Note: the PDK is modified. The flow below ran on IHP SG13G2 with a modified .lib file, in which the cells' delays, pin capacitances and power were randomly rescaled. The results are therefore not those of the original IHP SG13G2. The other PDK files (.lef, .gds, wire RC) are unchanged.

**src/rtl/retire_ctrl.sv**
```systemverilog
// Retire controller: scans the ROB head each cycle, retires the in-order prefix of
// finished entries, and sequences flush/recovery after a mispredict and a sticky halt.
module retire_ctrl #(
    parameter int N              = 3,
    parameter int RECOVER_CYCLES = 2
) (
    input  logic                       clock,
    input  logic                       reset,
    input  logic [N-1:0]               head_valid,
    input  logic [N-1:0]               head_complete,
    input  logic [N-1:0]               head_mispred,
    input  logic [N-1:0]               head_is_store,
    input  logic [N-1:0]               head_halt,
    input  logic                       sq_ready,
    output logic [$clog2(N+1)-1:0]     num_retiring,
    output logic                       store_commit,
    output logic                       flush,
    output logic                       dispatch_stall,
    output logic                       halted,
    output logic [31:0]                retired_total
);

    localparam int CW = $clog2(N+1);

    localparam logic [1:0] S_NORMAL  = 2'd0;
    localparam logic [1:0] S_FLUSH   = 2'd1;
    localparam logic [1:0] S_RECOVER = 2'd2;
    localparam logic [1:0] S_HALTED  = 2'd3;

    localparam logic [3:0] RECOVER_LOAD = 4'(RECOVER_CYCLES);

    logic [1:0]    r_state;
    logic [1:0]    w_next_state;
    logic [3:0]    r_recover_cnt;
    logic [3:0]    w_next_recover_cnt;
    logic [31:0]   r_retired_total;
    logic          r_flush;
    logic          r_dispatch_stall;
    logic          r_halted;

    logic [CW-1:0] w_count;
    logic          w_store;
    logic          w_mispred;
    logic          w_halt;
    logic          w_stop;

    // Oldest-first scan; the first entry that cannot retire ends the scan.
    always_comb begin
        // NOTE: every variable gets a default before the loop so no latch is inferred.
        w_count   = '0;
        w_store   = 1'b0;
        w_mispred = 1'b0;
        w_halt    = 1'b0;
        w_stop    = (r_state != S_NORMAL);
        for (int i = 0; i < N; i++) begin
            if (!w_stop) begin
                if (!(head_valid[i] && head_complete[i])) begin
                    w_stop = 1'b1;
                end else if (head_halt[i]) begin
                    w_count = w_count + 1'b1;
                    w_halt  = 1'b1;
                    w_stop  = 1'b1;
                end else if (head_mispred[i]) begin
                    w_count   = w_count + 1'b1;
                    w_mispred = 1'b1;
                    w_stop    = 1'b1;
                end else if (head_is_store[i] && (!sq_ready || w_store)) begin
                    w_stop = 1'b1;
                end else begin
                    w_count = w_count + 1'b1;
                    if (head_is_store[i]) w_store = 1'b1;
                end
            end
        end
    end

    always_comb begin
        w_next_state       = r_state;
        w_next_recover_cnt = r_recover_cnt;
        case (r_state)
            S_NORMAL: begin
                if (w_halt)         w_next_state = S_HALTED;
                else if (w_mispred) w_next_state = S_FLUSH;
            end
            S_FLUSH: begin
                w_next_state       = S_RECOVER;
                w_next_recover_cnt = RECOVER_LOAD;
            end
            S_RECOVER: begin
                if (r_recover_cnt <= 4'd1) begin
                    w_next_state       = S_NORMAL;
                    w_next_recover_cnt = 4'd0;
                end else begin
                    w_next_recover_cnt = r_recover_cnt - 4'd1;
                end
            end
            S_HALTED: w_next_state = S_HALTED;
            default:  w_next_state = S_NORMAL;
        endcase
    end

    // Status outputs are decoded from the next state so they line up with r_state.
    always_ff @(posedge clock) begin
        // NOTE: non-blocking assignments so every register samples pre-edge values.
        if (reset) begin
            r_state          <= S_NORMAL;
            r_recover_cnt    <= 4'd0;
            r_retired_total  <= 32'd0;
            r_flush          <= 1'b0;
            r_dispatch_stall <= 1'b0;
            r_halted         <= 1'b0;
        end else begin
            r_state          <= w_next_state;
            r_recover_cnt    <= w_next_recover_cnt;
            r_retired_total  <= r_retired_total + 32'(w_count);
            r_flush          <= (w_next_state == S_FLUSH);
            r_dispatch_stall <= (w_next_state != S_NORMAL);
            r_halted         <= (w_next_state == S_HALTED);
        end
    end

    assign num_retiring   = w_count;
    assign store_commit   = w_store;
    assign flush          = r_flush;
    assign dispatch_stall = r_dispatch_stall;
    assign halted         = r_halted;
    assign retired_total  = r_retired_total;

endmodule

```
**config.mk**
```make
export PLATFORM = ihp-sg13g2
export DESIGN_NAME = retire_ctrl
export DESIGN_NICKNAME = d
export VERILOG_FILES = /design/src/rtl/retire_ctrl.sv
export SDC_FILE = /design/constraint.sdc
export NUM_CORES = 1
export LEC_CHECK = 0
export BUFFER_PORTS_ARGS = -buffer_cell sg13g2_buf_2
export CAP_MARGIN = 10
export CORE_UTILIZATION = 45
export CTS_BUF_LIST = sg13g2_buf_8
export DETAILED_ROUTE_END_ITERATION = 6
export LIB_FILES = /design/modified/sg13g2_stdcell_typ_1p20V_25C.lib
export MAX_ROUTING_LAYER = Metal4
export PLACE_DENSITY = 0.68
export SYNTH_ARGS = -nofsm -noshare
export SYNTH_HDL_FRONTEND = slang
export SYNTH_SLANG_ARGS = --single-unit
```
**constraint.sdc**
```tcl
create_clock -name clock -period 3.5 [get_ports clock]
set_clock_uncertainty 0.2 [all_clocks]
set_input_delay 0.175 -clock clock [delete_from_list [all_inputs] [get_ports clock]]
set_output_delay 0.175 -clock clock [all_outputs]
set_load 0.02 [all_outputs]
```
**ihp-sg13g2_excerpts/config.mk**
```make
# Excerpt of ihp-sg13g2/config.mk
# A value set with ?= is a default, which the design's own settings replace.
export DONT_USE_CELLS += \
sg13g2_lgcp_1 \
sg13g2_sighold \
sg13g2_slgcp_1 \
sg13g2_dfrbp_2
export IO_PLACER_V ?= Metal2
export IO_PLACER_H ?= Metal3
export CORE_MARGIN ?= 17.5
export PLACE_DENSITY ?= 0.65
export MIN_ROUTING_LAYER    ?= Metal2
export MAX_ROUTING_LAYER    ?= Metal5
```
**ihp-sg13g2_excerpts/tech.lef**
```lef
# Excerpt of ihp-sg13g2/lef/sg13g2_tech.lef
LAYER Metal2
  TYPE ROUTING ;
  DIRECTION VERTICAL ;
  PITCH 0.48 ;
  WIDTH 0.20 ;
END Metal2
LAYER Metal3
  TYPE ROUTING ;
  DIRECTION HORIZONTAL ;
  PITCH 0.42 ;
  WIDTH 0.20 ;
END Metal3
LAYER Metal4
  TYPE ROUTING ;
  DIRECTION VERTICAL ;
  PITCH 0.48 ;
  WIDTH 0.20 ;
END Metal4
LAYER Metal5
  TYPE ROUTING ;
  DIRECTION HORIZONTAL ;
  PITCH 0.42 ;
  WIDTH 0.20 ;
END Metal5
# Excerpt of ihp-sg13g2/lef/sg13g2_stdcell.lef
SITE CoreSite
  CLASS CORE ;
  SIZE 0.48 BY 3.78 ;
END CoreSite
```
**ihp-sg13g2_excerpts/setRC.tcl**
```tcl
# Excerpt of ihp-sg13g2/setRC.tcl
# kohm/um and pF/um, for estimates until the routed wires are extracted.
set_layer_rc -layer Metal2 -resistance 2.53519E-03 -capacitance 1.69121E-04
set_layer_rc -layer Metal3 -resistance 1.54329E-03 -capacitance 1.82832E-04
set_layer_rc -layer Metal4 -resistance 6.31424E-04 -capacitance 1.66454E-04
set_layer_rc -layer Metal5 -resistance 6.84051E-04 -capacitance 8.57431E-05
set_wire_rc -signal -resistance 2.07259E-03 -capacitance 1.73072E-04
set_wire_rc -clock -resistance 2.48603E-03 -capacitance 1.44812E-04
```
**ihp-sg13g2_excerpts/modified/cells.lib**
```liberty
/* Modified .lib (not the original IHP SG13G2 values) */
/* An excerpt, not the whole library; the values are the modified ones that the flow read. It holds,
   for a selection of cell families, the type with the most instances after synthesis. Some cells of
   the worst setup path after layout are included. Some of that path's arcs have their delay table,
   with only the index points near the path's slews and loads. Where several tables fit an arc's
   edges, the slowest sets its delay; tables that set no delay on this path are left out. Further
   tables are examples, with their first few index points only. Everything else is left out. */
/* /design/modified/sg13g2_stdcell_typ_1p20V_25C.lib (modified) */
library (sg13g2_stdcell_typ_1p20V_25C) {
  delay_model : table_lookup;
  capacitive_load_unit (1,pf);
  leakage_power_unit : "1pW";
  time_unit : "1ns";
  voltage_unit : "1V";
  nom_voltage : 1.2;
  power_lut_template (POWER_7x7ds1) {
    variable_1 : input_transition_time;
    variable_2 : total_output_net_capacitance;
  }
  lu_table_template (TIMING_DELAY_7x7ds1) {
    variable_1 : input_net_transition;
    variable_2 : total_output_net_capacitance;
  }
  power_lut_template (passive_POWER_7x1ds1) {
    variable_1 : input_transition_time;
  }
  cell (sg13g2_a21oi_1) {
    area : 9.072;
    cell_leakage_power : 64.1071;
    pin (Y) {
      direction : "output";
      function : "!((A1*A2)+B1)";
      max_capacitance : 0.3;
    }
    pin (A1) {
      direction : "input";
      capacitance : 0.00352629;
    }
    pin (A2) {
      direction : "input";
      capacitance : 0.0035679;
    }
    pin (B1) {
      direction : "input";
      capacitance : 0.0033676;
    }
  }
  cell (sg13g2_a221oi_1) {
    area : 14.5152;
    pin (Y) {
      direction : "output";
      function : "!((A1*A2)+(B1*B2)+C1)";
      max_capacitance : 0.3;
      timing () {
        related_pin : "B2";
        timing_sense : negative_unate;
        timing_type : combinational;
        when : "(A1 * !A2 * B1 * !C1)";
        cell_rise (TIMING_DELAY_7x7ds1) {
          index_1 ("0.0186, 0.0966");
          index_2 ("0.039, 0.0648");
          values ( \
            "0.479685, 0.724454", \
            "0.51319, 0.758603" \
          );
        }
      }
    }
    pin (A1) {
      direction : "input";
      capacitance : 0.00347086;
    }
    pin (A2) {
      direction : "input";
      capacitance : 0.00351289;
    }
    pin (B1) {
      direction : "input";
      capacitance : 0.0034217;
    }
    pin (B2) {
      direction : "input";
      capacitance : 0.00353409;
    }
    pin (C1) {
      direction : "input";
      capacitance : 0.0033414;
    }
  }
  cell (sg13g2_and2_1) {
    area : 9.072;
    cell_leakage_power : 82.566;
    pin (X) {
      direction : "output";
      function : "(A*B)";
      max_capacitance : 0.3;
    }
    pin (A) {
      direction : "input";
      capacitance : 0.00223745;
    }
    pin (B) {
      direction : "input";
      capacitance : 0.00223179;
    }
  }
  cell (sg13g2_and3_1) {
    area : 12.7008;
    pin (X) {
      direction : "output";
      function : "(A*B*C)";
      max_capacitance : 0.3;
      timing () {
        related_pin : "A";
        timing_sense : positive_unate;
        timing_type : combinational;
        cell_fall (TIMING_DELAY_7x7ds1) {
          index_1 ("0.0186, 0.0966");
          index_2 ("0.001, 0.0234");
          values ( \
            "0.0386119, 0.0751104", \
            "0.0608296, 0.0982701" \
          );
        }
      }
    }
    pin (A) {
      direction : "input";
      capacitance : 0.00223143;
    }
    pin (B) {
      direction : "input";
      capacitance : 0.00221268;
    }
    pin (C) {
      direction : "input";
      capacitance : 0.00221978;
    }
  }
  cell (sg13g2_buf_1) {
    area : 7.2576;
    cell_leakage_power : 101.492;
    pin (X) {
      direction : "output";
      function : "A";
      max_capacitance : 0.3;
      timing () {
        related_pin : "A";
        timing_sense : positive_unate;
        timing_type : combinational;
        cell_rise (TIMING_DELAY_7x7ds1) {
          index_1 ("0.3294, 0.6408, 1.263");
          index_2 ("0.039, 0.0648, 0.108");
          values ( \
            "0.21172, 0.273305, 0.376533", \
            "0.251221, 0.312728, 0.415572", \
            "0.308055, 0.369071, 0.472054" \
          );
        }
      }
    }
    pin (A) {
      direction : "input";
      capacitance : 0.00271607;
    }
  }
  cell (sg13g2_dfrbpq_1) {
    area : 48.9888;
    cell_leakage_power : 454.359;
    pin (Q) {
      direction : "output";
      function : "IQ";
      max_capacitance : 0.3;
      timing () {
        related_pin : "CLK";
        timing_sense : non_unate;
        timing_type : rising_edge;
        cell_rise (TIMING_DELAY_7x7ds1) {
          index_1 ("0.0186, 0.0966, 0.174");
          index_2 ("0.0234, 0.039");
          values ( \
            "0.188323, 0.225141", \
            "0.220747, 0.257664", \
            "0.242462, 0.27937" \
          );
        }
      }
    }
    pin (CLK) {
      direction : "input";
      capacitance : 0.00227114;
      internal_power () {
        rise_power (passive_POWER_7x1ds1) {
          index_1 ("0.0186, 0.0966");
          values ( \
            "0.00927931, 0.00895482" \
          );
        }
      }
    }
    pin (D) {
      direction : "input";
      capacitance : 0.00116409;
    }
    pin (RESET_B) {
      direction : "input";
      capacitance : 0.00417106;
    }
    ff (IQ,IQN) {
      clear : "RESET_B'";
      clocked_on : "CLK";
      next_state : "D";
    }
  }
  cell (sg13g2_inv_1) {
    area : 5.4432;
    cell_leakage_power : 53.5527;
    pin (Y) {
      direction : "output";
      function : "!(A)";
      max_capacitance : 0.3;
      timing () {
        related_pin : "A";
        timing_sense : negative_unate;
        timing_type : combinational;
        cell_rise (TIMING_DELAY_7x7ds1) {
          index_1 ("0.0186, 0.0966, 0.174");
          index_2 ("0.001, 0.0234, 0.039");
          values ( \
            "0.0222099, 0.0916887, 0.138388", \
            "0.0430201, 0.137569, 0.186129", \
            "0.053416, 0.173912, 0.228136" \
          );
        }
      }
    }
    pin (A) {
      direction : "input";
      capacitance : 0.00318287;
    }
  }
  cell (sg13g2_mux2_1) {
    area : 18.144;
    cell_leakage_power : 189.681;
    pin (X) {
      direction : "output";
      function : "(!S*A0)+(S*A1)";
      max_capacitance : 0.3;
      timing () {
        related_pin : "S";
        timing_sense : negative_unate;
        timing_type : combinational;
        when : "(A0 * !A1)";
        cell_rise (TIMING_DELAY_7x7ds1) {
          index_1 ("0.0186, 0.0966");
          index_2 ("0.001, 0.0234");
          values ( \
            "0.0774265, 0.123819", \
            "0.0997382, 0.1462" \
          );
        }
      }
      internal_power () {
        related_pin : "S";
        rise_power (POWER_7x7ds1) {
          index_1 ("0.0186, 0.0966, 0.174");
          index_2 ("0.001, 0.0234");
          values ( \
            "0.00853216, 0.00888993", \
            "0.0084463, 0.00878593", \
            "0.00841698, 0.00869005" \
          );
        }
      }
    }
    pin (A0) {
      direction : "input";
      capacitance : 0.00250249;
    }
    pin (A1) {
      direction : "input";
      capacitance : 0.00259615;
    }
    pin (S) {
      direction : "input";
      capacitance : 0.00454528;
    }
  }
  cell (sg13g2_nand4_1) {
    area : 10.8864;
    cell_leakage_power : 42.123;
    pin (Y) {
      direction : "output";
      function : "!(A*B*C*D)";
      max_capacitance : 0.3;
      timing () {
        related_pin : "A";
        timing_sense : negative_unate;
        timing_type : combinational;
        cell_rise (TIMING_DELAY_7x7ds1) {
          index_1 ("0.0186, 0.0966");
          index_2 ("0.001, 0.0234, 0.039");
          values ( \
            "0.0179879, 0.0598966, 0.0884327", \
            "0.0346667, 0.0884387, 0.117836" \
          );
        }
      }
    }
    pin (A) {
      direction : "input";
      capacitance : 0.00284232;
    }
    pin (B) {
      direction : "input";
      capacitance : 0.00298024;
    }
    pin (C) {
      direction : "input";
      capacitance : 0.00299878;
    }
    pin (D) {
      direction : "input";
      capacitance : 0.00296935;
    }
  }
  cell (sg13g2_nor2_1) {
    area : 7.2576;
    cell_leakage_power : 51.4126;
    pin (Y) {
      direction : "output";
      function : "!(A+B)";
      max_capacitance : 0.3;
      timing () {
        related_pin : "B";
        timing_sense : negative_unate;
        timing_type : combinational;
        cell_fall (TIMING_DELAY_7x7ds1) {
          index_1 ("0.0186, 0.0966, 0.174");
          index_2 ("0.001, 0.0234");
          values ( \
            "0.0206224, 0.0693162", \
            "0.0406047, 0.112594", \
            "0.051271, 0.144908" \
          );
        }
      }
      internal_power () {
        related_pin : "B";
        rise_power (POWER_7x7ds1) {
          index_1 ("0.0186, 0.0966, 0.174");
          index_2 ("0.001, 0.0234");
          values ( \
            "0.00180351, 0.00214083", \
            "0.00173615, 0.00193633", \
            "0.00186057, 0.00191847" \
          );
        }
      }
    }
    pin (A) {
      direction : "input";
      capacitance : 0.00264539;
    }
    pin (B) {
      direction : "input";
      capacitance : 0.00253958;
    }
  }
  cell (sg13g2_o21ai_1) {
    area : 9.072;
    cell_leakage_power : 63.32;
    pin (Y) {
      direction : "output";
      function : "!((A1+A2)*B1)";
      max_capacitance : 0.3;
      timing () {
        related_pin : "A2";
        timing_sense : negative_unate;
        timing_type : combinational;
        cell_fall (TIMING_DELAY_7x7ds1) {
          index_1 ("0.0966, 0.174, 0.3294");
          index_2 ("0.001, 0.0234");
          values ( \
            "0.0550577, 0.148492", \
            "0.0662387, 0.173934", \
            "0.0794656, 0.214904" \
          );
        }
      }
    }
    pin (A1) {
      direction : "input";
      capacitance : 0.00360756;
    }
    pin (A2) {
      direction : "input";
      capacitance : 0.00357444;
    }
    pin (B1) {
      direction : "input";
      capacitance : 0.0034343;
    }
  }
  cell (sg13g2_or2_1) {
    area : 9.072;
    pin (X) {
      direction : "output";
      function : "(A+B)";
      max_capacitance : 0.3;
      timing () {
        related_pin : "A";
        timing_sense : positive_unate;
        timing_type : combinational;
        cell_rise (TIMING_DELAY_7x7ds1) {
          index_1 ("0.0966, 0.174");
          index_2 ("0.001, 0.0234");
          values ( \
            "0.0570535, 0.0976171", \
            "0.0716732, 0.112767" \
          );
        }
      }
    }
    pin (A) {
      direction : "input";
      capacitance : 0.00259219;
    }
    pin (B) {
      direction : "input";
      capacitance : 0.00241198;
    }
  }
  cell (sg13g2_or3_1) {
    area : 12.7008;
    cell_leakage_power : 93.8807;
    pin (X) {
      direction : "output";
      function : "(A+B+C)";
      max_capacitance : 0.3;
    }
    pin (A) {
      direction : "input";
      capacitance : 0.00272394;
    }
    pin (B) {
      direction : "input";
      capacitance : 0.00265401;
    }
    pin (C) {
      direction : "input";
      capacitance : 0.00252323;
    }
  }
  cell (sg13g2_tiehi) {
    area : 7.2576;
    cell_leakage_power : 25.5491;
    pin (L_HI) {
      direction : "output";
      function : "1";
    }
  }
  cell (sg13g2_xnor2_1) {
    area : 14.5152;
    cell_leakage_power : 111.017;
    pin (Y) {
      direction : "output";
      function : "!(A^B)";
      max_capacitance : 0.3;
      timing () {
        related_pin : "A";
        timing_sense : non_unate;
        timing_type : combinational;
        cell_rise (TIMING_DELAY_7x7ds1) {
          index_1 ("0.0186, 0.0966");
          index_2 ("0.001, 0.0234, 0.039");
          values ( \
            "0.0391652, 0.134219, 0.19897", \
            "0.0589952, 0.15738, 0.222393" \
          );
        }
      }
    }
    pin (A) {
      direction : "input";
      capacitance : 0.00590288;
    }
    pin (B) {
      direction : "input";
      capacitance : 0.00534273;
    }
  }
}
```
The following results are with the modified .lib, not the original.
# [Yosys cells after proc, flatten, opt, wreduce, memory -nomap -nowiden]
# Cells that the tools add are included.
[totals] reg_bits=41 latchBits=0 ram_bits=0 rom_bits=0 in_bits=18 out_inout_bits=38 word_cells=99 memories=0
[op_classes] addsub=4 n_mul=0 div_mod_pow=0 order_cmp=1 eq_ne=5 shifts=0 n_mux=70 bitwise_logic=0 reduce_logical=13
[ops] cell="two-way mux 1 bit" count=53
[ops] cell="adder 32 x 2 -> 32 bit" count=1
[ops] cell="two-way mux 2 bit" count=14
[ops] cell="case mux 2 bit (4 select lines)" count=1
[ops] cell="case mux 4 bit (2 select lines)" count=1
[ops] cell="== test 2 bit (second input constant)" count=3
[ops] cell="logical AND 1 bit" count=6
[ops] cell="nonzero test 2 bit" count=3
[ops] cell="adder 2 x 1 -> 2 bit (second input constant)" count=2
[ops] cell="== test 2 x 1 -> 1 bit (second input constant)" count=2
[ops] cell="less-or-equal comparator 4 x 1 -> 1 bit (second input constant)" count=1
[ops] cell="two-way mux 4 bit" count=1
[ops] cell="subtractor 4 x 1 -> 4 bit (second input constant)" count=1
[ops] cell="zero test 2 bit" count=1
[ops] cell="logical OR 1 bit" count=2
[ops] cell="zero test 1 bit" count=1

# [Longest topological paths before layout]
[logic_depth] word_depth=22 depth_mapped=9 ltp_nobuf=6

# [Least setup slack after synthesis]
# OpenSTA, ideal clock, no wires.
[synth_path] path_kind="reg2reg" from="register r_state[1]" to="register r_retired_total[20], in the netlist retired_total[20]" setup_ns=0.098 arrival_ns=1.139 t_required_ns=3.202 setup_slack_ns=2.064 stages_incl_launch_ff=8 n_path_buf=1 period_less_slack_ns=1.436 path_cell_list="dfrbpq_1 -> or2_1 -> nor4_2 -> nand4_1 -> a21oi_2 -> buf_8 -> o21ai_1 -> mux2_1"
[synth_via] elab_chain_cells=17 word_cells_on_any_way=32 classes_between="add/sub (3); mux (24); reduce/logical (5)"
[synth_rtl] element="start, declared" line_no="32" rtl="logic [1:0] r_state;"
[synth_rtl] element="start signal, assigned" line_no="113" rtl="r_state <= w_next_state;"
[synth_rtl] element="nonzero test 2 bit *" line_no="54" rtl="w_stop = (r_state != S_NORMAL);"
[synth_rtl] element="branches (longest 14 deep; another with adder 2 x 1 -> 2 bit)"
[synth_rtl] element="two-way mux 2 bit *" line_no="56" rtl="if (!w_stop) begin"
[synth_rtl] element="adder 32 x 2 -> 32 bit *" line_no="115" rtl="r_retired_total <= r_retired_total + 32'(w_count);"
[synth_rtl] element="end signal, assigned" line_no="115"
[synth_rtl] element="end, declared" line_no="36" rtl="logic [31:0] r_retired_total;"
# Mark *: on every way between the ends.
# A chain may end at the register's enable or synchronous reset.

# [Worst setup path in the final report]
[layout_path] from="register r_state[1]" to="register r_retired_total[24], in the netlist retired_total[24]"
# The elaborated chain is that of the path after synthesis.

# [Cells and area after synthesis, for the excerpt's cell types]
[synth_cell_usage] cell="nor2_1" count=46 area_um2=333.8
[synth_cell_usage] cell="dfrbpq_1" count=41 area_um2=2008.5
[synth_cell_usage] cell="o21ai_1" count=33 area_um2=299.4
[synth_cell_usage] cell="mux2_1" count=27 area_um2=489.9
[synth_cell_usage] cell="and2_1" count=16 area_um2=145.2
[synth_cell_usage] cell="buf_1" count=13 area_um2=94.3
[synth_cell_usage] cell="inv_1" count=13 area_um2=70.8
[synth_cell_usage] cell="nand4_1" count=12 area_um2=130.6
[synth_cell_usage] cell="a21oi_1" count=9 area_um2=81.6
[synth_cell_usage] cell="and3_1" count=8 area_um2=101.6
[synth_cell_usage] cell="a221oi_1" count=6 area_um2=87.1
[synth_cell_usage] cell="or3_1" count=4 area_um2=50.8
[synth_cell_usage] cell="or2_1" count=4 area_um2=36.3
[synth_cell_usage] cell="xnor2_1" count=1 area_um2=14.5
[synth_cell_usage] cell="tiehi" count=1 area_um2=7.3
[synth_cell_usage] cell="types not in the excerpt (12)" count=75 area_um2=745.6
[synth_cell_usage] cell="all cells" count=309 area_um2=4697.4

# [Worst setup path after layout, arc by arc]
# Loads are pin plus wire capacitance. Wire resistance can move a delay away from a plain table lookup.
[layout_path_start] path_kind="reg2reg" launch_clock_arrival_ns=0.1502
[layout_path_arcs] cell="dfrbpq_1" arc="CLK -> Q" edges="rise -> rise" input_wire_delay_ns=0.0000 in_slew_ns=0.0233 fanout=8 output_load_pF=0.0361 arc_delay_ns=0.2199
[layout_path_arcs] cell="or2_1" arc="A -> X" edges="rise -> rise" input_wire_delay_ns=0.0005 in_slew_ns=0.1287 fanout=2 output_load_pF=0.0138 arc_delay_ns=0.0863
[layout_path_arcs] cell="nor2_1" arc="B -> Y" edges="rise -> fall" input_wire_delay_ns=0.0002 in_slew_ns=0.0403 fanout=6 output_load_pF=0.0228 arc_delay_ns=0.0798
[layout_path_arcs] cell="and3_1" arc="A -> X" edges="fall -> fall" input_wire_delay_ns=0.0002 in_slew_ns=0.0755 fanout=4 output_load_pF=0.0217 arc_delay_ns=0.0889
[layout_path_arcs] cell="a221oi_1" arc="B2 -> Y" edges="fall -> rise" input_wire_delay_ns=0.0004 in_slew_ns=0.0500 fanout=8 output_load_pF=0.0432 arc_delay_ns=0.5329
[layout_path_arcs] cell="buf_1" arc="A -> X" edges="rise -> rise" input_wire_delay_ns=0.0007 in_slew_ns=0.6313 fanout=8 output_load_pF=0.0408 arc_delay_ns=0.2540
[layout_path_arcs] cell="o21ai_1" arc="A2 -> Y" edges="rise -> fall" input_wire_delay_ns=0.0005 in_slew_ns=0.1493 fanout=1 output_load_pF=0.0067 arc_delay_ns=0.0889
[layout_path_arcs] cell="mux2_1" arc="S -> X" edges="fall -> rise" input_wire_delay_ns=0.0001 in_slew_ns=0.0614 fanout=1 output_load_pF=0.0018 arc_delay_ns=0.0912
[layout_capture] arrival_ns=1.5946 t_required_ns=3.3553 setup_slack_ns=1.7608

The following results are with the modified .lib, not the original.
==> flow_summary.ini <==
[sta]
timing_hold_violations_final = 0
slew_headroom_pct = 74.8
drv_fanout = 0
rsz0062_at_grt = false
period_share_pct = 49.7
slew_violations = 0
finalCriticalPeriod_ns = 1.74
setup_viol = 0
fmax_mhz = 575
worst_pin_slew_ns = 0.631
setup_tns_ns = 0

[yosys]
avgSynthCellArea_sq_um = 15.2
netlist_area_sq_mm = 0.00470
ys_types = 27
netlist_instances = 309
synth-seq-cells = 41
yosys_warnings = 1
ys_seq_area_share_pct = 42.8

[worst_setup_path]
crit_start = r_state[1]
cp.arrival_ns = 1.59
reg2reg_setup_slack_ns = 1.76
crit_fanout = 8
r2r_cells = 7
timing.rr.end = retired_total[24]
worstSetupEndpoint = retired_total[24]
path_class = flop to flop
r2r-start = r_state[1]
crit_path_end_kind = flop
cp.required_ns = 3.36
cp-start-kind = flop

[pwr]
p_int_uw = 718
switching_share_pct = 18.3
pwr-share-seq_pct = 61.7
p_sw_uw = 161
leakage_nw = 149
worst_ir_drop_vdd_mv = 1.29
cellPowerDensity_mw_per_mm2 = 153
comb_power_share_pct = 5.7
p_clk_share_pct = 32.6

[worst_hold_path]
hp-class = primary input to flop

[floorplan]
tapCellCount = 0
die_w_um = 137
ioPinCount = 56
rows = 26
start_util_pct = 47.0
core-area_sq_mm = 0.0100
dieHeight_um = 137
dieArea_sq_mm = 0.0188

[clock_tree]
clkTransAtPathRegs_ns = 0.02
cts_tree = built
insertion_delay_ns = 0.15
ctsHoldBuffers = 0
cts_buffers = 9
cts_setup_buffers = 0
cts_buffer_depth = 2
h-tree-depth = 3
post_cts_resized = 0
clockRootBuffer = buf_8
cts.sinks = 41

[final_layout]
layout_common_cells = 55 x buf_2, 46 x nor2_1, 41 x dfrbpq_1, 41 x tiehi, 33 x o21ai_1
finalNetCount = 438
diodes = 0
fillers = 590
mostFrequentLayoutCell = buf_2
postLayoutCellArea_sq_mm = 0.00574
stdcell_count = 425
multi_input_area_sq_mm = 0.00247
drive_gt1_share_pct = 15.8
syn_to_final_growth_pct = 22.2
seqCellArea_sq_mm = 0.00201

[drt]
routedWlPerCell_um = 20.5
drt-initial-drc-count = 92
via_per_inst = 5.44
wl_metal4_um = 165
metal2Wirelength_um = 5140
wl_metal3_um = 3400
via_count = 2313
drc = 0
wl_um = 8700
drtPass1Iterations = 4
drtAntennaViolNets = 0

[run_status]
status = completed

[job]
maxCapViolCount = 0

[grt]
antenna_found_initial = 0
grt_pass1_wl_um = 14100
grt_usage_pct = 8.93
grt_pass1_vias = 2367
grt_max_degree = 9
grt_overflow = 0

[placed_design]
place_inst = 409
place_congestion = 0.586
dp_hpwl_um = 6880
io_buffers = 55
placement.cell_area_sq_mm = 0.00549
-- synth_stat cells --
cell type / count / share of area, %
nor2b_1: 29 / 5.6
tiehi: 1 / 0.15
nor2_1: 46 / 7.1
dfrbpq_1: 41 / 43
or2_1: 4 / 0.77
nor4_2: 1 / 0.46
nor4_1: 4 / 0.93
nand3b_1: 1 / 0.27
a21oi_1: 9 / 1.7
a21oi_2: 2 / 0.62
nand4_1: 12 / 2.8
and2_1: 16 / 3.1
xnor2_1: 1 / 0.31
and3_1: 8 / 2.2
mux2_1: 27 / 10
or3_1: 4 / 1.1
a22oi_1: 3 / 0.69
and4_1: 2 / 0.62
buf_8: 2 / 1.0
inv_1: 13 / 1.5
nand2b_1: 7 / 1.4
nand3_1: 6 / 1.2
nor3_1: 10 / 1.9
a221oi_1: 6 / 1.9
buf_1: 13 / 2.0
o21ai_1: 33 / 6.4
nand2_1: 8 / 1.2
-- state kept, by name, summed over array words and instances (netlist names) --
name / count
halted: 1
dispatch_stall: 1
flush: 1
retired_total: 32
r_recover_cnt: 4
r_state: 2
-- layout make-up --
cell class / count / area share (%)
Multi-Input combinational cell: 239 / 43.0
Sequential cell: 41 / 35.0
Timing Repair Buffer: 75 / 11.2
Tie cell: 41 / 5.18
Clock buffer: 9 / 3.70
Inverter: 13 / 1.23
Clock inverter: 7 / 0.664
-- cells by family after synthesis --
group / share of synthesized area (%)
AND/OR/NAND/NOR: 30.6
other: 0.155
AO/OA/AOI/OAI: 11.3
buffers and inverters: 4.52
flip-flops: 42.8
XOR/XNOR: 0.309
multiplexers: 10.4
-- stage by stage --
step	worst slack [ns]	hold WS (ns)	util (%)	power, mW
after floorplan	2.06	0.0334	-	0.578
after global placement	1.76	0.0501	54.9	0.594
after detailed placement	1.74	0.0521	54.9	0.596
after CTS	1.77	0.0180	57.4	0.887
after global routing	1.61	0.0249	57.4	0.912
final	1.76	0.0258	57.4	0.879
-- worst max-delay path, stage by stage (launching register included) --
cell      delay, ns
dfrbpq_1       0.22
or2_1          0.09
nor2_1         0.08
and3_1         0.09
a221oi_1       0.53
buf_1          0.25
o21ai_1        0.09
mux2_1         0.09
-- power groups by stage --
| stage | logic, mW | clock network (mW) | registers [mW] |
|---|---|---|---|
| 2_1_floorplan | 0.0309 | 0 | 0.547 |
| 3_3_place_gp | 0.0481 | 0 | 0.546 |
| 3_5_place_dp | 0.0495 | 0 | 0.546 |
| 4_1_cts | 0.0497 | 0.295 | 0.542 |
| 5_1_grt | 0.0571 | 0.312 | 0.542 |
| 6_report | 0.0504 | 0.287 | 0.542 |
-- worst min-delay path by stage --
| stage | depth (start not counted) | endpoint | startpoint | slack (ns) |
|---|---|---|---|---|
| 3_5_place_dp | 2 | r_recover_cnt[3] | r_recover_cnt[3] | 0.05 |
| 5_1_grt | 3 | retired_total[23] | reset | 0.02 |
| 2_1_floorplan | 2 | r_recover_cnt[3] | r_recover_cnt[3] | 0.03 |
| 6_report | 3 | retired_total[23] | reset | 0.03 |
| 3_3_place_gp | 2 | r_recover_cnt[3] | r_recover_cnt[3] | 0.05 |
| 4_1_cts | 3 | retired_total[23] | reset | 0.02 |
-- metal layers --
| metal | vias to the layer above | global-route usage [%] | part of all wire [%] |
|---|---|---|---|
| Metal1 | 1294 | - | - |
| Metal4 | 0 | 0.171 | 1.9 |
| Metal3 | 31 | 9.59 | 39 |
| Metal5 | - | - | 0 |
| Metal2 | 988 | 16.8 | 59 |
Power figures use the tool's default switching activity.
